**src/rtl/sa_sched_pkg.sv**
```systemverilog
// rtl/sa_sched_pkg.sv - shared types and helpers for the systolic-array job scheduler
package sa_sched_pkg;

  localparam int MAX_DIM_DEF = 128;

  typedef enum logic [4:0] {
    ST_IDLE  = 5'b00001,
    ST_CLEAR = 5'b00010,
    ST_START = 5'b00100,
    ST_WAIT  = 5'b01000,
    ST_DONE  = 5'b10000
  } sched_state_t;

  function automatic int clog2(input int value);
    int r;
    int v;
    r = 0;
    v = value - 1;
    while (v > 0) begin
      r = r + 1;
      v = v >> 1;
    end
    return r;
  endfunction

endpackage

```
**src/rtl/sa_rr_arbiter.sv**
```systemverilog
// rtl/sa_rr_arbiter.sv - combinational rotating-priority pick, search starts after last_id
module sa_rr_arbiter #(
  parameter int N_REQ = 4,
  parameter int ID_W  = 3
) (
  input  logic [N_REQ-1:0] req,
  input  logic [ID_W-1:0]  last_id,
  output logic             any,
  output logic [ID_W-1:0]  win_id
);

  always_comb begin
    any    = 1'b0;
    win_id = '0;
    // Walk priority slots last_id+1 .. last_id+N_REQ; first requester found wins.
    for (int i = 1; i <= N_REQ; i++) begin
      for (int j = 0; j < N_REQ; j++) begin
        if (!any && req[j] && (j == ((int'(last_id) + i) % N_REQ))) begin
          any    = 1'b1;
          win_id = ID_W'(j);
        end
      end
    end
  end

endmodule

```
**src/rtl/sa_job_scheduler.sv**
```systemverilog
// rtl/sa_job_scheduler.sv - round-robin job sequencer for the shared systolic array
module sa_job_scheduler
  import sa_sched_pkg::*;
#(
  parameter int N_REQ   = 4,
  parameter int ID_W    = 3,
  parameter int TMO_CYC = 1023,
  parameter int MAX_DIM = MAX_DIM_DEF
) (
  input  logic               I_CLK,
  input  logic               I_ASYN_RSTN,
  input  logic [N_REQ-1:0]   I_REQ,
  input  logic [N_REQ*8-1:0] I_REQ_M_DIM,
  input  logic [N_REQ-1:0]   I_ACK,
  input  logic               I_SA_OUT_VLD,
  output logic               O_SA_SYNC_RSTN,
  output logic               O_SA_START,
  output logic [7:0]         O_SA_M_DIM,
  output logic [N_REQ-1:0]   O_GNT,
  output logic [ID_W-1:0]    O_GNT_ID,
  output logic [N_REQ-1:0]   O_DONE,
  output logic               O_ERR,
  output logic               O_BUSY
);

  localparam int CNT_W = clog2(TMO_CYC + 1);
  localparam logic [CNT_W-1:0] CNT_LAST = CNT_W'(TMO_CYC - 1);

  sched_state_t     state_q, state_d;
  logic [N_REQ-1:0] gnt_q, gnt_d, done_q, done_d;
  logic [ID_W-1:0]  gnt_id_q, gnt_id_d, last_id_q, last_id_d;
  logic [7:0]       m_dim_q, m_dim_d;
  logic [CNT_W-1:0] cnt_q, cnt_d;
  logic             sync_rstn_q, sync_rstn_d, start_q, start_d;
  logic             err_q, err_d, busy_q, busy_d;

  logic             any;
  logic [ID_W-1:0]  win_id;
  logic [N_REQ-1:0] win_oh;
  logic [7:0]       win_dim;
  logic             dim_ok;

  sa_rr_arbiter #(
    .N_REQ (N_REQ),
    .ID_W  (ID_W)
  ) u_arb (
    .req     (I_REQ),
    .last_id (last_id_q),
    .any     (any),
    .win_id  (win_id)
  );

  always_comb begin
    win_oh  = '0;
    win_dim = '0;
    for (int j = 0; j < N_REQ; j++) begin
      if (int'(win_id) == j) begin
        win_oh[j] = 1'b1;
        win_dim   = I_REQ_M_DIM[j*8 +: 8];
      end
    end
    dim_ok = (win_dim != 8'd0) && ({24'd0, win_dim} <= 32'(MAX_DIM));
  end

  always_comb begin
    state_d     = state_q;
    gnt_d       = gnt_q;
    gnt_id_d    = gnt_id_q;
    last_id_d   = last_id_q;
    m_dim_d     = m_dim_q;
    done_d      = done_q;
    cnt_d       = cnt_q;
    sync_rstn_d = 1'b1;
    start_d     = 1'b0;
    err_d       = 1'b0;
    case (state_q)
      ST_IDLE: begin
        if (any) begin
          gnt_d    = win_oh;
          gnt_id_d = win_id;
          m_dim_d  = win_dim;
          if (dim_ok) begin
            state_d     = ST_CLEAR;
            sync_rstn_d = 1'b0;
          end else begin
            // Illegal dimension: report and hand back without touching the array.
            state_d = ST_DONE;
            err_d   = 1'b1;
            done_d  = win_oh;
          end
        end
      end
      ST_CLEAR: begin
        state_d = ST_START;
        start_d = 1'b1;
      end
      ST_START: begin
        state_d = ST_WAIT;
        cnt_d   = '0;
      end
      ST_WAIT: begin
        if (I_SA_OUT_VLD) begin
          state_d = ST_DONE;
          done_d  = gnt_q;
        end else if (cnt_q == CNT_LAST) begin
          state_d     = ST_DONE;
          done_d      = gnt_q;
          err_d       = 1'b1;
          sync_rstn_d = 1'b0;
        end else begin
          cnt_d = cnt_q + 1'b1;
        end
      end
      ST_DONE: begin
        if ((I_ACK & gnt_q) != '0) begin
          state_d   = ST_IDLE;
          last_id_d = gnt_id_q;
          gnt_d     = '0;
          done_d    = '0;
        end
      end
      default: begin
        state_d = ST_IDLE;
        gnt_d   = '0;
        done_d  = '0;
      end
    endcase
    busy_d = (state_d != ST_IDLE);
  end

  always_ff @(posedge I_CLK or negedge I_ASYN_RSTN) begin
    if (!I_ASYN_RSTN) begin
      state_q     <= ST_IDLE;
      gnt_q       <= '0;
      gnt_id_q    <= '0;
      last_id_q   <= ID_W'(N_REQ - 1);
      m_dim_q     <= '0;
      done_q      <= '0;
      cnt_q       <= '0;
      sync_rstn_q <= 1'b1;
      start_q     <= 1'b0;
      err_q       <= 1'b0;
      busy_q      <= 1'b0;
    end else begin
      state_q     <= state_d;
      gnt_q       <= gnt_d;
      gnt_id_q    <= gnt_id_d;
      last_id_q   <= last_id_d;
      m_dim_q     <= m_dim_d;
      done_q      <= done_d;
      cnt_q       <= cnt_d;
      sync_rstn_q <= sync_rstn_d;
      start_q     <= start_d;
      err_q       <= err_d;
      busy_q      <= busy_d;
    end
  end

  assign O_SA_SYNC_RSTN = sync_rstn_q;
  assign O_SA_START     = start_q;
  assign O_SA_M_DIM     = m_dim_q;
  assign O_GNT          = gnt_q;
  assign O_GNT_ID       = gnt_id_q;
  assign O_DONE         = done_q;
  assign O_ERR          = err_q;
  assign O_BUSY         = busy_q;

endmodule

```
**config.mk**
```make
export PLATFORM = ihp-sg13g2
export DESIGN_NAME = sa_job_scheduler
export DESIGN_NICKNAME = d
export VERILOG_FILES = /design/src/rtl/sa_sched_pkg.sv /design/src/rtl/sa_rr_arbiter.sv /design/src/rtl/sa_job_scheduler.sv
export SDC_FILE = /design/constraint.sdc
export NUM_CORES = 1
export LEC_CHECK = 0
export ABC_AREA = 0
export BUFFER_PORTS_ARGS = -buffer_cell sg13g2_buf_2
export CAP_MARGIN = 20
export CORE_MARGIN = 20
export CORE_UTILIZATION = 55
export CTS_BUF_LIST = sg13g2_buf_8
export DETAILED_ROUTE_END_ITERATION = 10
export PLACE_DENSITY = 0.83
export SYNTH_ARGS = -nofsm -noshare
export SYNTH_HDL_FRONTEND = slang
export SYNTH_SLANG_ARGS = --single-unit
```
**constraint.sdc**
```tcl
create_clock -name I_CLK -period 2.19 [get_ports I_CLK]
set_input_delay 0.219 -clock I_CLK [delete_from_list [all_inputs] [get_ports I_CLK]]
set_output_delay 0.219 -clock I_CLK [all_outputs]
set_load 0.005 [all_outputs]
```
==> results of run 1 <==
==> where the power goes <==
group | switching [mW] | internal [mW]
clock network | 0.181 | 0.304
registers | 0.116 | 1.28
logic | 0.465 | 0.417
==> synth_stat cells, drive strengths merged, types with 4 or more instances <==
cell type and n:
nor3 11, a21oi 17, and2 5, nor4 4, inv 26, nand2 26
buf 7, a22oi 12, or2 4, nor2 27, o21ai 26, xor2 6
dfrbpq 38, nand2b 4, nor2b 12, mux2 8, nand4 8, a221oi 6
nand3 8, a21o 8
==> worst min path at each step <==
stage                                       start                  endpoint  slack [ps]  cells past startpoint
after floorplan              cnt_q[7]$_DFFE_PN0P_      cnt_q[7]$_DFFE_PN0P_         260                      2
after CTS                             I_ASYN_RSTN      cnt_q[9]$_DFFE_PN0P_         240                      1
after detailed placement  O_GNT_ID[1]$_DFFE_PN0P_  last_id_q[1]$_DFFE_PN1P_         290                      1
final                                 I_ASYN_RSTN      cnt_q[9]$_DFFE_PN0P_         250                      1
after global placement       cnt_q[7]$_DFFE_PN0P_      cnt_q[7]$_DFFE_PN0P_         280                      2
after global routing                  I_ASYN_RSTN      cnt_q[9]$_DFFE_PN0P_         240                      1
==> state kept, by name, indices dropped and copies added, names as in the netlist <==
| register | count |
|---|---|
| O_GNT | 4 |
| O_GNT_ID | 2 |
| O_DONE | 4 |
| cnt_q | 10 |
| O_SA_SYNC_RSTN | 1 |
| O_ERR | 1 |
| last_id_q | 2 |
| state_q | 5 |
| O_SA_M_DIM | 8 |
| O_BUSY | 1 |
==> layout make-up <==
type / count / area (um^2)
Clock buffer: 9 / 212
Clock inverter: 2 / 10.9
Fill cell: 346 / 2200
Inverter: 26 / 142
Multi-Input combinational cell: 198 / 1970
Sequential cell: 38 / 1860
Tie cell: 1 / 7.26
Timing Repair Buffer: 80 / 697
==> worst max-delay path: stages, from the launching register on <==
cell and delay, ps:
dfrbpq_1 220, buf_1 140, o21ai_1 60, a221oi_1 280
nor2b_1 90, nor4_1 200, nand4_1 220, o21ai_1 140
nand4_1 290, mux2_1 200
==> routing by layer <==
| layer | vias up | global-route usage, % | part of all wire (%) |
|---|---|---|---|
| Metal5 | - | 0 | 0 |
| Metal4 | 0 | 0 | 3.9 |
| Metal3 | 69 | 12.7 | 48 |
| Metal2 | 963 | 19.3 | 48 |
| Metal1 | 1138 | - | - |
==> cells by family (layout without fill, tap and decap cells) <==
kind of cell	count (synthesis)	after routing	synth area share [%]
AOI/OAI and AO/OA	69	69	17.5
xor gates and xnor gates	6	6	2.14
buffers and inverters	33	117	5.70
DFF	38	38	45.7
muxes	8	8	3.56
other	1	1	0.178
and+or+nand+nor	115	115	25.2
==> through the flow <==
stage	setup slack, ps	cell area [um^2]
finish	214	4900
global route	15.2	4900
CTS	229	4900
detailed placement	205	4680
global placement	278	4680
floorplan	533	4070
==> flow_metrics.tcl, run 1 <==
set metrics [dict create \
    firstDrtPassIters 4 \
    p_leak_nw 167 \
    cts_resized 0 \
    drtIter0Drc 118 \
    reg2reg_from "last_id_q[1]$_DFFE_PN1P_" \
    max_slew_margin_pct 78.8 \
    metal2_length_um 4120 \
    yosys.area.top_type "dfrbpq_1" \
    dpl.hpwl_um 6960 \
    p_total_mw 2.76 \
    synth_area_per_cell_um2 15.1 \
    dieWidth_um 126 \
    antenna_found_initial 0 \
    viasPerCell 6.13 \
    skew_ps 2.76 \
    max_freq_mhz 506 \
    clkLatencyLatePin_ps 170 \
    drv_fanout 0 \
    numCtsBuffers 9 \
    final_cell_mix "64 x buf_2, 38 x dfrbpq_1, 28 x inv_1" \
    r2r_end "O_DONE[0]$_DFFE_PN0P_" \
    worst_pin_slew_ps 531 \
    crit_end "O_DONE[0]$_DFFE_PN0P_" \
    tapCellCount 0 \
    io_pins 66 \
    cp_max_fo 6 \
    fin_util_pct 69.0 \
    cts_max_level 3 \
    cts_hold_buf 0 \
    yosysSeqAreaShare_pct 45.7 \
    finalCritPeriodShare_pct 90.2 \
    cts_setup_buffers 0 \
    worstPathArrival_ps 2020 \
    die_h_um 126 \
    layout_commonest_cell "buf_2" \
    rrSetupSlack_ps 210 \
    cts_tree "done" \
    stdcell_count 354 \
    startpoint "last_id_q[1]$_DFFE_PN1P_" \
    wl_metal3_um 4090 \
    synthesis.nets 313 \
    synthCells 270 \
    grt_setup_unrepaired "false" \
    grt_usage_pct 7.81 \
    startpoint_type "register" \
    crit_type "register to register" \
    ant_nets 0 \
    ir_worst_vdd_mv 6.46 \
    powerDensity_nw_per_um2 564 \
    worstPathRequired_ps 2240 \
    grt_pass1_vias 2239 \
    row_count 22 \
    drv_cap 0 \
    yosys_register_bits 38 \
    gp_congestion 0.581 \
    syn_to_final_growth_pct 20.4 \
    netlist_area_um2 4070 \
    yosysWarnings 1 \
    dp_cells 343 \
    nets 397 \
    die-area_um2 15900 \
    outcome "finished clean" \
    worstHoldPathType "input port to asynchronous set/reset pin" \
    ys.flop_type "dfrbpq_1" \
    grt_max_degree 9 \
    ys_types 32 \
    wl_per_cell_um 24.1 \
    vias 2170 \
    slew_violations 0 \
    core_um2 7110 \
    setup_viol 0 \
    wl_um 8540 \
    grt_pass1_wl_um 13600 \
    synth_area_leaders "dfrbpq_1 46%, o21ai_1 5.8%, nand2_1 4.5%, nor2_1 4.5%, a21oi_1 3.6%" \
    clk_pin_slew_worst_paths_ps 30 \
    drive_above_1_share_pct 22.3 \
    overflow 0 \
    portBuffers 64 \
    clk_root_buffer_cell "buf_8" \
    synth_top_area_share_pct 45.7 \
    min_period_ps 1980 \
    diodes 0 \
    cts.sinks 38 \
    initial_core_util_pct 57.3 \
    fin_hold_ws_ps 248 \
    hold_viol_final 0 \
    worstSetupEndpointType "register" \
    wl_metal4_um 330 \
    r2r_cells 9 \
    cts_buffer_depth 2 \
    setup_tns_ps 0 \
    drc 0 \
]
No activity file was read; power rests on OpenSTA's default activity.
==> run 2, diff against run 1 <==
SYNTH_HIERARCHICAL = 1   (was not set)
==> run 2 against run 1 <==
Flip-flop and latch count rose by 1; critical endpoint is now O_DONE[2]$_DFFE_PN0P_; die area increased by 0.97%; clock power shrank 2%; core utilization down 1.2 points; synthesized cell count fell by 12%.
==> flow_metrics.tcl, run 2 <==
set metrics [dict create \
    outcome "finished clean" \
    stdcell_count 315 \
    cts_max_level 3 \
    gp_congestion 0.522 \
    cts_tree "done" \
    syn_to_final_growth_pct 17.8 \
    wl_per_cell_um 25.2 \
    p_total_mw 2.55 \
    drv_cap 0 \
    grt_usage_pct 7.02 \
    drtIter0Drc 93 \
    clk_root_buffer_cell "buf_8" \
    grt_pass1_vias 1948 \
    worstPathArrival_ps 2040 \
    fin_hold_ws_ps 252 \
    clkLatencyLatePin_ps 170 \
    seqPwrFrac_pct 50.6 \
    powerDensity_nw_per_um2 524 \
    fin_util_pct 67.8 \
    core_um2 7190 \
    grt_max_degree 15 \
    startpoint_type "register" \
    crit_type "register to register" \
    ant_nets 0 \
    initial_core_util_pct 57.5 \
    skew_ps 1.80 \
    switching_share_pct 24.5 \
    layout_commonest_cell "buf_2" \
    portBuffers 65 \
    p_leak_nw 173 \
    synthCells 237 \
    cts.sinks 39 \
    nets 359 \
    vias 1928 \
    layout_setup_ws_ps 197 \
    r2r_cells 11 \
    setup_tns_ps 0 \
    wl_um 7930 \
    io_pins 66 \
    critPathMaxStageDelay_ps 270 \
    final_cell_mix "65 x buf_2, 39 x dfrbpq_1, 33 x nand2_1, 33 x o21ai_1, 17 x nor2_1" \
    worstHoldPathType "input port to asynchronous set/reset pin" \
    dieWidth_um 127 \
    cts_resized 0 \
    synth_area_per_cell_um2 17.4 \
    largest_reg_flops 10 \
    postPlaceCellArea_um2 4650 \
    worst_pin_slew_ps 432 \
    die_h_um 127 \
    finalCritPeriodShare_pct 91.0 \
    largest-register "cnt_q" \
    p_switching_mw 0.625 \
    die-area_um2 16000 \
    path_cells "inv_1, nand2b_1, a21o_1, nand3_1, buf_1, buf_1, mux4_1, nor4_2, a21o_1, nand4_1, mux2_1" \
    dpl.hpwl_um 6570 \
    tapCellCount 0 \
    crit_slowest_cell "nand4_1" \
    clk_pin_slew_worst_paths_ps 30 \
    drv_fanout 0 \
    dp_cells 305 \
    row_count 22 \
    viasPerCell 6.12 \
    drive_above_1_share_pct 25.4 \
    path_depth 11 \
    cp_max_fo 6 \
    power.internal_mw 1.92 \
    pwr-share-clk_pct 18.7 \
    combPwrFrac_pct 30.7 \
    cp_num_buf_inv 3 \
    cpLargestDelayFamily "simple AND/OR/NAND/NOR gates" \
    numCtsBuffers 9 \
    post-place-ws_ps 148 \
    rrSetupSlack_ps 200 \
    cts_buffer_depth 2 \
    min_period_ps 1990 \
    antenna_found_initial 0 \
    firstDrtPassIters 4 \
    cts_setup_buffers 0 \
    hold_viol_final 0 \
    yosysWarnings 4 \
    worstPathRequired_ps 2240 \
    setup_viol 0 \
    grt_pass1_wl_um 12400 \
    grt_setup_unrepaired "false" \
    cts_hold_buf 0 \
    drc 0 \
    overflow 0 \
    diodes 0 \
    slew_violations 0 \
    netlist_area_um2 4130 \
    n_fill_cell 359 \
    reg2reg_from "last_id_q[0]$_DFFE_PN1P_" \
    max_slew_margin_pct 82.8 \
    ir_worst_vdd_mv 3.02 \
    worstSetupEndpointType "register" \
    final_area_um2 4870 \
    r2r_end "O_DONE[2]$_DFFE_PN0P_" \
    max_freq_mhz 502 \
    synthesis.nets 280 \
]
[run 2: cell types whose count changed in the layout (fill, tap and decap cells not counted), moves of 5 or more]
cell / change
nor2b_1: -10
nand4_1: -5
inv_1: -16
nor2_1: -8
o21ai_1: +7
a22oi_1: -9
nor3_1: -5
mux4_1: +8
nand2_1: +8
[run 2: power groups by stage]
| stage | logic [mW] | registers (mW) | clock network [mW] |
|---|---|---|---|
| 6_report | 0.783 | 1.29 | 0.477 |
| 5_1_grt | 0.861 | 1.30 | 0.512 |
| 4_1_cts | 0.785 | 1.29 | 0.487 |
| 3_5_place_dp | 0.784 | 1.30 | 0 |
| 3_3_place_gp | 0.773 | 1.30 | 0 |
| 2_1_floorplan | 0.619 | 1.29 | 0 |
[run 2: how the worst max path moves through the flow]
stage | start | to | slack (ps)
global route | last_id_q[0]$_DFFE_PN1P_ | O_DONE[2]$_DFFE_PN0P_ | 60
CTS | last_id_q[0]$_DFFE_PN1P_ | O_DONE[2]$_DFFE_PN0P_ | 190
global placement | I_REQ[2] | O_DONE[0]$_DFFE_PN0P_ | 190
finish | last_id_q[0]$_DFFE_PN1P_ | O_DONE[2]$_DFFE_PN0P_ | 200
detailed placement | I_REQ[1] | O_DONE[1]$_DFFE_PN0P_ | 150
floorplan | I_REQ[3] | O_DONE[0]$_DFFE_PN0P_ | 500
[run 2: worst register-to-register path: stages, from the launching register on]
cell and delay [ps]:
dfrbpq_1 180, inv_1 50, nand2b_1 100, a21o_1 120, nand3_1 40, buf_1 200
buf_1 190, mux4_1 180, nor4_2 180, a21o_1 150, nand4_1 270, mux2_1 210
[run 2: area by class of cell]
| class | instances | area [um^2] | area share, % |
|---|---|---|---|
| clock buffer | 9 | 212 | 4.36 |
| timing repair buffer | 80 | 715 | 14.7 |
| sequential | 39 | 1910 | 39.2 |
| clock inverter | 1 | 5.44 | 0.112 |
| tie | 1 | 7.26 | 0.149 |
| multi-input combinational | 174 | 1960 | 40.2 |
| inverter | 11 | 59.9 | 1.23 |
[run 2: layer usage]
layer	GRT usage (%)	vias up	wire, um
Metal1	-	1039	-
Metal2	18.4	861	4490
Metal3	10.7	28	3360
Metal4	0	0	72
Metal5	0	-	0
==> run 3, diff against run 2 <==
GPL_TIMING_DRIVEN = 0   (was not set)
SKIP_LAST_GASP = 1   (was not set)
==> run 3 against run 2 <==
Routed wire length grew 6.9%; clock skew is essentially flat; largest power group unchanged; maximum frequency shrank 0.74%; highest routed layer unchanged; flip-flop and latch count is the same; largest cell class unchanged; die area is the same; core utilization grew 2.5 points; first-iteration DRC count shrank 23%; global-route usage grew 0.53 points; worst setup slack lost 15 ps; via count grew 4.3%; sequential power is essentially flat.
==> flow_metrics.tcl, run 3 (synthesis results as in run 2) <==
set metrics [dict create \
    startpoint_type "register" \
    syn_to_final_growth_pct 22.2 \
    initial_core_util_pct 57.5 \
    worst_pin_slew_ps 507 \
    cpLargestDelayFamily "buffers and inverters" \
    fin_util_pct 70.3 \
    antenna_found_initial 0 \
    crit_slowest_cell "mux4_1" \
    r2r_end "O_DONE[0]$_DFFE_PN0P_" \
    cts_tree "done" \
    cp_num_buf_inv 5 \
    row_count 22 \
    cts_hold_buf 0 \
    largest_reg_flops 10 \
    tapCellCount 0 \
    drtIter0Drc 72 \
    diodes 0 \
    final_cell_mix "65 x buf_2, 39 x dfrbpq_1, 33 x nand2_1, 33 x o21ai_1, 21 x buf_1" \
    hold_viol_final 0 \
    reg2reg_from "last_id_q[1]$_DFFE_PN1P_" \
    cts_resized 0 \
    seqPwrFrac_pct 48.4 \
    min_period_ps 2010 \
    firstDrtPassIters 4 \
    clkLatencyLatePin_ps 170 \
    ant_nets 0 \
    crit_end "O_DONE[0]$_DFFE_PN0P_" \
    grt_max_degree 11 \
    grt_setup_unrepaired "false" \
    ir_worst_vdd_mv 11.1 \
    grt_pass1_wl_um 13300 \
    p_switching_mw 0.662 \
    skew_ps 1.71 \
    power.internal_mw 2.01 \
    worstSetupEndpointType "register" \
    io_pins 66 \
    die-area_um2 16000 \
    clk_root_buffer_cell "buf_8" \
    worstHoldPathType "register to register" \
    nets 370 \
    outcome "finished clean" \
    switching_share_pct 24.8 \
    wl_um 8480 \
    cts_max_level 3 \
    wl_per_cell_um 26.0 \
    path_cells "inv_1, o21ai_1, nor2_1, nor3_2, buf_16, buf_16, buf_1, mux4_1, nor3_2, nand4_1, nand4_1, buf_4, mux2_1" \
    powerDensity_nw_per_um2 529 \
    clk_pin_slew_worst_paths_ps 30 \
    gp_congestion 0.523 \
    max_slew_margin_pct 79.8 \
    drv_fanout 0 \
    core_um2 7190 \
    worstPathRequired_ps 2240 \
    numCtsBuffers 9 \
    max_freq_mhz 498 \
    grt_usage_pct 7.55 \
    fin_hold_ws_ps 281 \
    p_leak_nw 168 \
    drv_cap 0 \
    cts_setup_buffers 1 \
    overflow 0 \
    grt_pass1_vias 2098 \
    cts_buffer_depth 2 \
    setup_viol 0 \
    dpl.hpwl_um 6870 \
    die_h_um 127 \
    rrSetupSlack_ps 180 \
    layout_commonest_cell "buf_2" \
    largest-register "cnt_q" \
    critPathMaxStageDelay_ps 310 \
    finalCritPeriodShare_pct 91.7 \
    p_total_mw 2.67 \
    pwr-share-clk_pct 17.7 \
    viasPerCell 6.17 \
    cp_max_fo 8 \
    combPwrFrac_pct 33.9 \
    portBuffers 65 \
    path_depth 13 \
    dieWidth_um 127 \
    cts.sinks 39 \
    r2r_cells 13 \
    worstPathArrival_ps 2060 \
    slew_violations 0 \
    vias 2010 \
    startpoint "last_id_q[1]$_DFFE_PN1P_" \
    crit_type "register to register" \
    drc 0 \
    drive_above_1_share_pct 25.8 \
]
==> run 3: cell count changes in the layout (fill, tap and decap cells not counted) <==
| cell | delta |
|---|---|
| buf_1 | +7 |
| buf_8 | +1 |
| buf_4 | +1 |
| buf_16 | +2 |
==> run 3: worst min-delay path: cells and delay by family, from the launching register on <==
| kind | cells | cell delay [ps] |
|---|---|---|
| AOI/OAI and AO/OA | 1 | 40 |
| DFF | 1 | 170 |
| and+or+nand+nor | 1 | 30 |
==> run 3: per-layer routing <==
layer,GRT usage [%],up-vias,wire [um]
Metal5,0,-,0
Metal4,0,0,169
Metal3,11.0,26,3550
Metal2,20.4,925,4760
Metal1,-,1059,-
==> run 3: worst min-delay path by stage <==
stage                                   start                         to  slack [ps]  cells after the start
global route        O_SA_M_DIM[0]$_DFFE_PN0P_  O_SA_M_DIM[0]$_DFFE_PN0P_         290                      2
floorplan             O_GNT_ID[0]$_DFFE_PN0P_   last_id_q[0]$_DFFE_PN1P_         270                      1
CTS                 O_SA_M_DIM[2]$_DFFE_PN0P_  O_SA_M_DIM[2]$_DFFE_PN0P_         280                      2
finish              O_SA_M_DIM[7]$_DFFE_PN0P_  O_SA_M_DIM[7]$_DFFE_PN0P_         280                      2
detailed placement  O_SA_M_DIM[2]$_DFFE_PN0P_  O_SA_M_DIM[2]$_DFFE_PN0P_         270                      2
global placement    O_SA_M_DIM[5]$_DFFE_PN0P_  O_SA_M_DIM[5]$_DFFE_PN0P_         270                      2
==> run 3: final cells by class <==
class	instances	area, um^2
timing repair buffer	79	699
sequential	39	1910
buffer	12	196
multi-input combinational	174	1960
clock buffer	9	212
clock inverter	1	5.44
tie	1	7.26
fill	338	2140
inverter	11	59.9
==> run 3: per-stage QoR <==
step | setup TNS [ps] | worst slack (ps) | area (um^2) | std cells
2_1_floorplan | 0 | 503 | 4130 | 237
3_3_place_gp | 0 | 179 | 4720 | 302
3_5_place_dp | -519 | -133 | 4820 | 315
4_1_cts | 0 | 168 | 5050 | 326
5_1_grt | 0 | 4.47 | 5050 | 326
6_report | 0 | 182 | 5050 | 326
==> run 3: power groups by stage <==
stage / sequential (mW) / combinational, mW / clock, mW
finish: 1.29 / 0.906 / 0.472
floorplan: 1.29 / 0.619 / 0
global placement: 1.30 / 0.849 / 0
CTS: 1.29 / 0.910 / 0.480
global route: 1.31 / 0.984 / 0.509
detailed placement: 1.30 / 0.895 / 0
